==> src/rtl/led_pattern_engine.sv <==
// led_pattern_engine: switch-controlled moving LED patterns on a WIDTH-bit bank.
// Single clock; step timing comes from an internal period counter acting as a
// clock enable. LED and step are registered.
module led_pattern_engine #(
  parameter int WIDTH        = 16,
  parameter int MAX_CNT_DEST = 5000000
) (
  input  logic             clk,
  input  logic             rst,
  input  logic [1:0]       SW,
  input  logic [1:0]       MODE,
  output logic [WIDTH-1:0] LED,
  output logic             step
);

  localparam int CNT_W = $clog2(2 * MAX_CNT_DEST);

  localparam logic [CNT_W-1:0] SLOW_M1 = CNT_W'(2 * MAX_CNT_DEST - 1);
  localparam logic [CNT_W-1:0] MED_M1  = CNT_W'(MAX_CNT_DEST - 1);
  localparam logic [CNT_W-1:0] FAST_M1 = CNT_W'((2 * MAX_CNT_DEST) / 5 - 1);

  localparam logic [1:0] SW_PAUSE = 2'b00;
  localparam logic [1:0] SW_SLOW  = 2'b01;
  localparam logic [1:0] SW_MED   = 2'b10;

  typedef enum logic [1:0] {
    MODE_ROL    = 2'b00,
    MODE_ROR    = 2'b01,
    MODE_BOUNCE = 2'b10,
    MODE_FILL   = 2'b11
  } mode_e;

  typedef enum logic {
    DIR_UP   = 1'b0,  // toward MSB
    DIR_DOWN = 1'b1   // toward LSB
  } dir_e;

  logic [WIDTH-1:0] led_q, led_d, led_adv;
  dir_e             dir_q, dir_d, dir_adv;
  mode_e            mode_q, mode_d;
  logic [1:0]       sel_q, sel_d;
  logic [CNT_W-1:0] cnt_q, cnt_d, period_m1;
  logic             step_q, step_d;

  function automatic logic [WIDTH-1:0] seed(input logic [1:0] m);
    logic [WIDTH-1:0] s;
    case (m)
      MODE_ROR:  s = {1'b1, {(WIDTH-1){1'b0}}};
      MODE_FILL: s = '0;
      default:   s = {{(WIDTH-1){1'b0}}, 1'b1};
    endcase
    return s;
  endfunction

  // State register: synchronous reset reseeds from the MODE sampled this edge
  always_ff @(posedge clk) begin
    if (rst) begin
      led_q  <= seed(MODE);
      mode_q <= mode_e'(MODE);
      sel_q  <= SW;
      cnt_q  <= '0;
      dir_q  <= DIR_UP;
      step_q <= 1'b0;
    end else begin
      led_q  <= led_d;
      mode_q <= mode_d;
      sel_q  <= sel_d;
      cnt_q  <= cnt_d;
      dir_q  <= dir_d;
      step_q <= step_d;
    end
  end

  // Period terminal count for the currently latched rate
  always_comb begin
    case (sel_q)
      SW_SLOW: period_m1 = SLOW_M1;
      SW_MED:  period_m1 = MED_M1;
      default: period_m1 = FAST_M1;
    endcase
  end

  // One pattern advance for the current mode and direction
  always_comb begin
    led_adv = led_q;
    dir_adv = dir_q;
    case (mode_q)
      MODE_ROL: led_adv = {led_q[WIDTH-2:0], led_q[WIDTH-1]};
      MODE_ROR: led_adv = {led_q[0], led_q[WIDTH-1:1]};
      MODE_BOUNCE: begin
        // Turning at an endpoint shifts away immediately, so endpoints never dwell twice
        if (dir_q == DIR_UP && led_q[WIDTH-1]) begin
          dir_adv = DIR_DOWN;
          led_adv = led_q >> 1;
        end else if (dir_q == DIR_DOWN && led_q[0]) begin
          dir_adv = DIR_UP;
          led_adv = led_q << 1;
        end else if (dir_q == DIR_UP) begin
          led_adv = led_q << 1;
        end else begin
          led_adv = led_q >> 1;
        end
      end
      MODE_FILL: begin
        if (dir_q == DIR_UP) begin
          led_adv = {led_q[WIDTH-2:0], 1'b1};
          if (led_adv == '1) dir_adv = DIR_DOWN;
        end else begin
          led_adv = led_q >> 1;
          if (led_adv == '0) dir_adv = DIR_UP;
        end
      end
    endcase
  end

  // Next state: mode change > rate change > pause > terminal count > count
  always_comb begin
    led_d  = led_q;
    dir_d  = dir_q;
    mode_d = mode_q;
    sel_d  = sel_q;
    cnt_d  = cnt_q;
    step_d = 1'b0;
    if (MODE != mode_q) begin
      led_d  = seed(MODE);
      dir_d  = DIR_UP;
      mode_d = mode_e'(MODE);
      sel_d  = SW;
      cnt_d  = '0;
    end else if (SW != sel_q) begin
      sel_d = SW;
      cnt_d = '0;
    end else if (sel_q == SW_PAUSE) begin
      cnt_d = '0;
    end else if (cnt_q == period_m1) begin
      cnt_d  = '0;
      led_d  = led_adv;
      dir_d  = dir_adv;
      step_d = 1'b1;
    end else begin
      cnt_d = cnt_q + CNT_W'(1);
    end
  end

  // Outputs come straight from registers
  always_comb begin
    LED  = led_q;
    step = step_q;
  end

endmodule

==> config.mk <==
export PLATFORM = ihp-sg13g2
export DESIGN_NAME = led_pattern_engine
export DESIGN_NICKNAME = d
export VERILOG_FILES = /design/src/rtl/led_pattern_engine.sv
export SDC_FILE = /design/constraint.sdc
export NUM_CORES = 1
export LEC_CHECK = 0
export BUFFER_PORTS_ARGS = -buffer_cell sg13g2_buf_2
export CORE_ASPECT_RATIO = 0.75
export CORE_MARGIN = 25
export CORE_UTILIZATION = 54
export CTS_CLUSTER_SIZE = 4
export DETAILED_ROUTE_END_ITERATION = 10
export HOLD_SLACK_MARGIN = 0.1
export PLACE_DENSITY = 0.78
export REMOVE_ABC_BUFFERS = 1
export SLEW_MARGIN = 25
export SYNTH_ARGS = -nofsm -noshare
export SYNTH_HDL_FRONTEND = slang
export SYNTH_SLANG_ARGS = --single-unit
==> constraint.sdc <==
create_clock -name clk -period 1.2 [get_ports clk]
set_input_delay 0.24 -clock clk [delete_from_list [all_inputs] [get_ports clk]]
set_output_delay 0.24 -clock clk [all_outputs]
set_load 0.02 [all_outputs]
# Yosys cells after proc, flatten, opt, wreduce, memory -nomap -nowiden
# Cells that the tools add are included.
# word_totals
regBits	46
out_inout_bits	17
# op_classes
addsub	1
eq_ne	14
mux	24
n_bitwise	3
n_reduce_logical	14
# ops
cell	n
2-to-1 mux 16 bit	9
one-hot mux 16 bit (4 select lines)	1
one-hot mux 24 bit (2 select lines)	1
one-hot mux 16 bit (2 select lines)	1
adder 24 x 1 -> 24 bit, second input constant	1
equality test 24 bit	1
zero test 16 bit	1
equality test 15 bit, second input constant	1
2-to-1 mux 2 bit	5
inequality test 3 bit, second input constant	3
equality test 2 bit, second input constant	4
equality test 2 x 1 -> 1 bit, second input constant	3
2-to-1 mux 1 bit	6
nonzero test 3 bit	2
AND reduction 5 bit	1
OR reduction 5 bit	1
zero test 2 bit	2
inequality test 2 bit	2
nonzero test 2 bit	2
OR reduction 4 bit	1
NOT 1 bit	3
AND reduction 3 bit	1
logical AND 1 bit	2
one-hot mux 1 bit (2 select lines)	1
OR reduction 2 bit	1

# Logic depth before layout (Yosys ltp)
# Gate-level depths: netlist of the first run.
# depth
ltp_word	9
depth_mapped	9

# Worst setup path before layout of the first run
# No wires, ideal clock.
# synth_timing
path_kind	register -> register
from	register cnt_q[1]
to	register led_q[13] (netlist: LED[13])
setup_ns	0.122
t_arrival_ns	1.185
t_required_ns	1.078
setup_slack_ns	-0.107
path_stages_with_launch	8
period_less_slack_ns	1.307
path_cell_list	dfrbpq_1 -> nand4_1 -> or2_2 -> a221oi_1 -> and4_1 -> nand2b_2 -> buf_2 -> o21ai_1
# synth_between
elab_chain_len	3
# synth_lines
item	line	source
start, declared	42	logic [CNT_W-1:0] cnt_q, cnt_d, period_m1;
start signal, assigned	68	cnt_q <= cnt_d;
equality test 24 bit	135	end else if (cnt_q == period_m1) begin
nonzero test 3 bit (no line)	n/a	
AND reduction 3 bit (no line)	n/a	
end signal, assigned	58	led_q <= seed(MODE);
end signal, assigned	65	led_q <= led_d;
end, declared	38	logic [WIDTH-1:0] led_q, led_d, led_adv;
# No other way between the ends.
# A chain may end at the register's enable or synchronous reset.

# Final worst setup path of the first run
# layout_timing
from	register cnt_q[11]
to	register led_q[2] (netlist: LED[2])
# The elaborated chain is that of the path after synthesis.

==> results.json, run 1 <==
{
  "start_util_pct": 58.1,
  "drc": 0,
  "status": "finished, violations left",
  "hold_class": "input port to register",
  "ys_warn_count": 1,
  "crit_arrival_ns": 1.42,
  "maxCapViolCount": 0,
  "place_ws_ns": -0.127,
  "layout_setup_ws_ns": -0.108,
  "use_metal4_pct": 0,
  "antenna_found_initial": 0,
  "hold_viol_final": 0,
  "place_area_um2": 5750,
  "grt_pass1_vias": 2398,
  "dieArea_um2": 20600,
  "worstSetupStartpointType": "register",
  "grtUsagemetal2_pct": 14.8,
  "portBuffers": 22,
  "metal3_usage_pct": 10.2,
  "fp-row-count": 20,
  "htree_levels": 3,
  "grt-busiest-layer": "Metal2",
  "cp_top_family": "simple AND/OR/NAND/NOR gates",
  "slew_headroom_pct": 92.3,
  "ant_nets": 0,
  "crit_type": "register to register",
  "vias_per_cell": 5.39,
  "fmax_mhz": 764,
  "required_ns": 1.31,
  "area_growth_pct": 31.6,
  "total_power_mw": 2.90,
  "final-setup-viol-count": 40,
  "fin_util_pct": 76.4,
  "netlist_area_um2": 4700,
  "synth.avg_cell_area_um2": 15.9,
  "ys_seq_area_share_pct": 48.0,
  "timing.hold.ws_ns": 0.168,
  "fin_skew_ns": 0.0103,
  "num-nets-final": 450,
  "tap_cells": 0,
  "grt_use_total_pct": 6.13,
  "postCtsHoldBufs": 0,
  "p_leak_nw": 153,
  "grt_max_degree": 9,
  "overflow": 0,
  "crit_path_end_kind": "register",
  "cp_slowest_cell": "dfrbpq_1",
  "numCtsBuffers": 9,
  "path_cells": "buf_2 > nand3b_1 > o21ai_1 > and3_1 > and4_1 > nand2b_2 > buf_1 > o21ai_1",
  "rsz0062_at_grt": "true",
  "crit_path_max_incr_delay_ns": 0.19,
  "min_period_ns": 1.31,
  "setup_tns_ns": -2.65,
  "path_clk_slew_ns": 0.05,
  "gp_congestion": 0.453,
  "drt_iter0_drc": 142,
  "min_from": "SW[1]",
  "synth_seq_cells": 46,
  "cp_num_buf_inv": 2,
  "ir_worst_vdd_mv": 5.66,
  "cp_common_cell": "o21ai_1",
  "tightestPinTransition_ns": 0.193,
  "cts-root-buf": "buf_4",
  "cts_tree": "built",
  "die_w_um": 158,
  "r2r_start": "cnt_q[11]",
  "grt_pass1_wl_um": 14600,
  "die_y_um": 131,
  "num_antenna_cells": 0,
  "clk_path_buf_depth": 2,
  "layout-drive-gt1-share_pct": 21.2,
  "drtPass1Iterations": 4,
  "drt_wl_total_um": 9500,
  "p_per_area_nw_per_um2": 468,
  "synth_cells": 295,
  "finalInstanceArea_um2": 6190,
  "core_area_um2": 8090,
  "dp_cells": 427,
  "clock_latency_ns": 0.23,
  "violations": "setup timing",
  "maxSlewViolCount": 0,
  "worstSetupStartpoint": "cnt_q[11]",
  "drv_fanout": 0,
  "io_pins": 23,
  "clock_sinks": 46,
  "vias": 2395,
  "worstPathMaxFanout": 6,
  "yosysUniqueCellTypes": 31,
  "layout_worst_path_cycle_share_pct": 109,
  "hpwl_um": 7110,
  "wire_per_inst_um": 21.4,
  "final_cells": 444
}
where the power goes:
| group | total [mW] | internal (mW) | switching, mW |
|---|---|---|---|
| Clock | 0.623 | 0.281 | 0.342 |
| Sequential | 2.09 | 2.08 | 0.0119 |
| Combinational | 0.184 | 0.0826 | 0.102 |
| Total | 2.90 | 2.44 | 0.455 |
placed cells by master, fill, tap and decap left out, types with 4 or more instances in the layout:
| cell type | count |
|---|---|
| inv_1 | 24 |
| and2_1 | 5 |
| dfrbpq_1 | 44 |
| buf_4 | 10 |
| buf_1 | 65 |
| o21ai_1 | 25 |
| xnor2_1 | 16 |
| nor2b_1 | 9 |
| a22oi_1 | 5 |
| a21oi_1 | 6 |
| tiehi | 46 |
| nor4_1 | 6 |
| and4_1 | 4 |
| nand3_1 | 8 |
| mux2_1 | 15 |
| buf_2 | 31 |
| nand2_1 | 22 |
| nand2b_1 | 9 |
| nor2_2 | 29 |
| xor2_1 | 10 |
| buf_8 | 8 |
| nand4_1 | 8 |
| or2_1 | 4 |
| nor2_1 | 9 |
| nand2_2 | 6 |
state kept, by name, indices dropped and copies added, names as in the netlist:
signal,count
sel_q,2
step,1
dir_q,1
cnt_q,24
mode_q,2
LED,16
final cells by class:
type | count | area, um^2
repair buffers | 105 | 956
clock inverters | 2 | 10.9
tie cells | 46 | 334
inverters | 22 | 120
flip-flops and latches | 46 | 2260
clock buffers | 9 | 131
fillers | 359 | 1910
multi-input cells | 214 | 2380
synth_stat cells:
| cell type | n | share of area (%) |
|---|---|---|
| nand2b_1 | 9 | 1.7 |
| nand2_1 | 28 | 4.3 |
| nor2b_1 | 9 | 1.7 |
| a22oi_1 | 5 | 1.2 |
| dfrbpq_1 | 46 | 48 |
| a21oi_1 | 7 | 1.4 |
| mux2_1 | 15 | 5.8 |
| or4_1 | 1 | 0.31 |
| nor4_2 | 1 | 0.46 |
| nor2_1 | 38 | 5.9 |
| or2_2 | 1 | 0.23 |
| a21o_1 | 2 | 0.54 |
| nor3_1 | 4 | 0.77 |
| nor4_1 | 7 | 1.6 |
| xor2_1 | 10 | 3.1 |
| nand2b_2 | 1 | 0.31 |
| buf_4 | 1 | 0.31 |
| or2_1 | 4 | 0.77 |
| and2_1 | 5 | 0.97 |
| a221oi_1 | 2 | 0.62 |
| xnor2_1 | 16 | 4.9 |
| nand3b_1 | 2 | 0.54 |
| o21ai_1 | 25 | 4.8 |
| inv_1 | 22 | 2.5 |
| and4_1 | 5 | 1.5 |
| nand3_1 | 8 | 1.5 |
| nand4_1 | 8 | 1.9 |
| and3_1 | 1 | 0.27 |
| buf_1 | 7 | 1.1 |
| buf_2 | 4 | 0.77 |
| tiehi | 1 | 0.15 |
final timing paths:
kind	end	slack, ns	cells after the start
setup / recovery	LED[2]	-0.11	8
hold / removal	sel_q[1]	0.17	2
setup reg to reg	LED[2]	-0.11	8
hold reg to reg	LED[11]	0.37	2
cell families after synthesis:
| group | share of synthesized area, % |
|---|---|
| DFF | 48.0 |
| other | 0.154 |
| muxes | 5.79 |
| buffers and inverters | 4.71 |
| xor gates and xnor gates | 8.03 |
| AOI/OAI and AO/OA | 8.49 |
| and+or+nand+nor | 24.9 |
per-layer routing:
layer / routed length [um] / vias to the layer above
Metal1: - / 1282
Metal2: 5160 / 1055
Metal3: 4050 / 58
Metal4: 296 / 0
Metal5: 0 / -
what timing repair did:
| action | in CTS | in global routing |
|---|---|---|
| setup endpoints to repair | 40 | 41 |
| resized for setup | 9 | 44 |
| setup buffers | 2 | 4 |
| pin swaps | 10 | 31 |
Note: power is estimated with default switching activity, not from simulation.
==> inputs of run 2 (changes only) <==
Settings changed: CORE_MARGIN 25 to 24, GPL_TIMING_DRIVEN set to 0.
==> run 2 against run 1 <==
The run still ends with setup timing unresolved. Fmax shrank 6.2%. Non-clock buffer count is 29 lower. Cell count is 6.5% lower. Hold slack improved by 0.066 ns. Wire length is 4.6% lower. Core utilization fell by 2.1 points. Global-route usage is 0.052 points lower. Critical endpoint is now LED[8]. Largest power group unchanged. Highest routed layer unchanged.
==> results.json, run 2 (synthesis gave the netlist of run 1 again) <==
{
  "required_ns": 1.30,
  "portBuffers": 22,
  "layout.cells.most_common": "tiehi",
  "die_y_um": 129,
  "cts-root-buf": "buf_4",
  "route.metal3.wl_um": 3980,
  "core_area_um2": 8130,
  "drc": 0,
  "vias": 2301,
  "num-nets-final": 421,
  "r2r_end": "LED[8]",
  "antenna_found_initial": 0,
  "use_metal4_pct": 0,
  "min_period_ns": 1.40,
  "path_cells": "buf_1 > xor2_1 > a21o_1 > and4_1 > and4_2 > buf_2 > nand2_1 > o21ai_1",
  "worstSetupStartpointType": "register",
  "grt-busiest-layer": "Metal2",
  "ant_nets": 0,
  "dieArea_um2": 20100,
  "dp_cells": 361,
  "clock_sinks": 46,
  "numCtsBuffers": 9,
  "clk_path_buf_depth": 2,
  "layout_worst_path_cycle_share_pct": 116,
  "start_util_pct": 57.8,
  "cp_top_family": "simple AND/OR/NAND/NOR gates",
  "cts_tree": "built",
  "cp_slowest_cell": "dfrbpq_2",
  "maxSlewViolCount": 0,
  "final-setup-viol-count": 41,
  "htree_levels": 3,
  "drt_iter0_drc": 121,
  "tightestPinTransition_ns": 0.211,
  "layout-drive-gt1-share_pct": 22.4,
  "rsz0062_at_grt": "true",
  "r2r_slack_ns": -0.20,
  "grt_max_degree": 9,
  "top_register": "cnt_q",
  "die_w_um": 156,
  "area_growth_pct": 28.5,
  "min_from": "MODE[0]",
  "slew_headroom_pct": 91.6,
  "worstPathMaxFanout": 8,
  "grt_pass1_wl_um": 13800,
  "largest_reg_flops": 24,
  "status": "finished, violations left",
  "num_antenna_cells": 0,
  "min_path_cells": 3,
  "wl_metal4_um": 180,
  "crit_path_end_kind": "register",
  "final_cells": 415,
  "metal2_length_um": 4910,
  "grt_use_total_pct": 6.08,
  "fp-row-count": 20,
  "fin_skew_ns": 0.00830,
  "hold_viol_final": 0,
  "drt_wl_total_um": 9070,
  "violations": "setup timing",
  "tap_cells": 0,
  "cp_num_buf_inv": 2,
  "drtPass1Iterations": 4,
  "hold_class": "input port to register",
  "r2r_start": "sel_q[0]",
  "min_to": "LED[0]",
  "p_per_area_nw_per_um2": 483,
  "hpwl_um": 5760,
  "path_clk_slew_ns": 0.04,
  "ir_worst_vdd_mv": 8.32,
  "wire_per_inst_um": 21.9,
  "io_pins": 23,
  "ff2ff_path_depth": 8,
  "clock_latency_ns": 0.24,
  "grtUsagemetal2_pct": 15.2,
  "vias_per_cell": 5.54,
  "drv_fanout": 0,
  "total_power_mw": 2.92,
  "crit_arrival_ns": 1.50,
  "crit_type": "register to register",
  "p_leak_nw": 164,
  "maxCapViolCount": 0,
  "grt_pass1_vias": 2289,
  "metal3_usage_pct": 9.80,
  "overflow": 0,
  "crit_path_max_incr_delay_ns": 0.22,
  "gp_congestion": 0.505,
  "layout_setup_ws_ns": -0.195,
  "fmax_mhz": 717,
  "mostFrequentLayoutCells": "tiehi (46), dfrbpq_1 (38), buf_1 (34)"
}
-- run 2: cell types whose count changed in the layout (fill, tap and decap cells not counted), moves of 3 or more --
cell / delta
dfrbpq_2: +6
dlygate4sd3_1: +4
buf_2: -3
buf_8: -3
nor2_1: +7
dfrbpq_1: -6
nor2_2: -7
buf_1: -31
-- run 2: repair_timing --
item	CTS	global route
hold endpoints to repair	3	1
resized for setup	46	19
hold buffers	3	1
setup buffers	37	14
setup endpoints to repair	41	41
cloned	0	0
pin swaps	30	17
-- run 2: how the worst max path moves through the flow --
stage	start	endpoint	depth (start not counted)	slack [ns]
after detailed placement	cnt_q[0]	LED[8]	8	-0.57
after floorplan	LED[15]	LED[10]	5	-0.19
after global routing	cnt_q[2]	LED[8]	7	-0.30
after CTS	cnt_q[3]	LED[15]	6	-0.14
final	sel_q[0]	LED[8]	8	-0.20
after global placement	mode_q[1]	cnt_q[11]	5	-0.57
-- run 2: layout make-up --
type	count	area (um^2)
Multi-Input combinational cell	214	2360
Inverter	22	120
Tie cell	46	334
Clock inverter	2	10.9
Timing Repair Buffer	76	818
Fill cell	371	2090
Clock buffer	9	131
Sequential cell	46	2270
-- run 2: report_power, final --
part	switching (mW)	total (mW)	internal, mW
clock network	0.351	0.632	0.281
registers	0.0159	2.10	2.08
logic	0.0991	0.191	0.0919
-- run 2: tightest hold or removal path, stage by stage --
cell and delay [ns]:
buf_2 0.08, nor2_1 0.04, a21o_1 0.08
-- run 2: per-stage QoR --
| stage | setup slack [ns] | TNS [ns] | area (um^2) | utilization [%] | hold slack, ns |
|---|---|---|---|---|---|
| after floorplan | -0.188 | -4.47 | 4920 | - | 0.272 |
| after global placement | -0.574 | -19.31 | 5120 | 63.0 | 0.318 |
| after detailed placement | -0.567 | -15.53 | 5200 | 64.0 | 0.325 |
| after CTS | -0.137 | -2.78 | 5830 | 71.7 | 0.110 |
| after global routing | -0.302 | -9.29 | 6040 | 74.3 | 0.211 |
| final | -0.195 | -6.22 | 6040 | 74.3 | 0.234 |
-- run 2: metal layers --
layer | part of all wire (%) | vias up
Metal5 | 0 | -
Metal4 | 2.0 | 0
Metal3 | 44 | 44
Metal2 | 54 | 1036
Metal1 | - | 1221
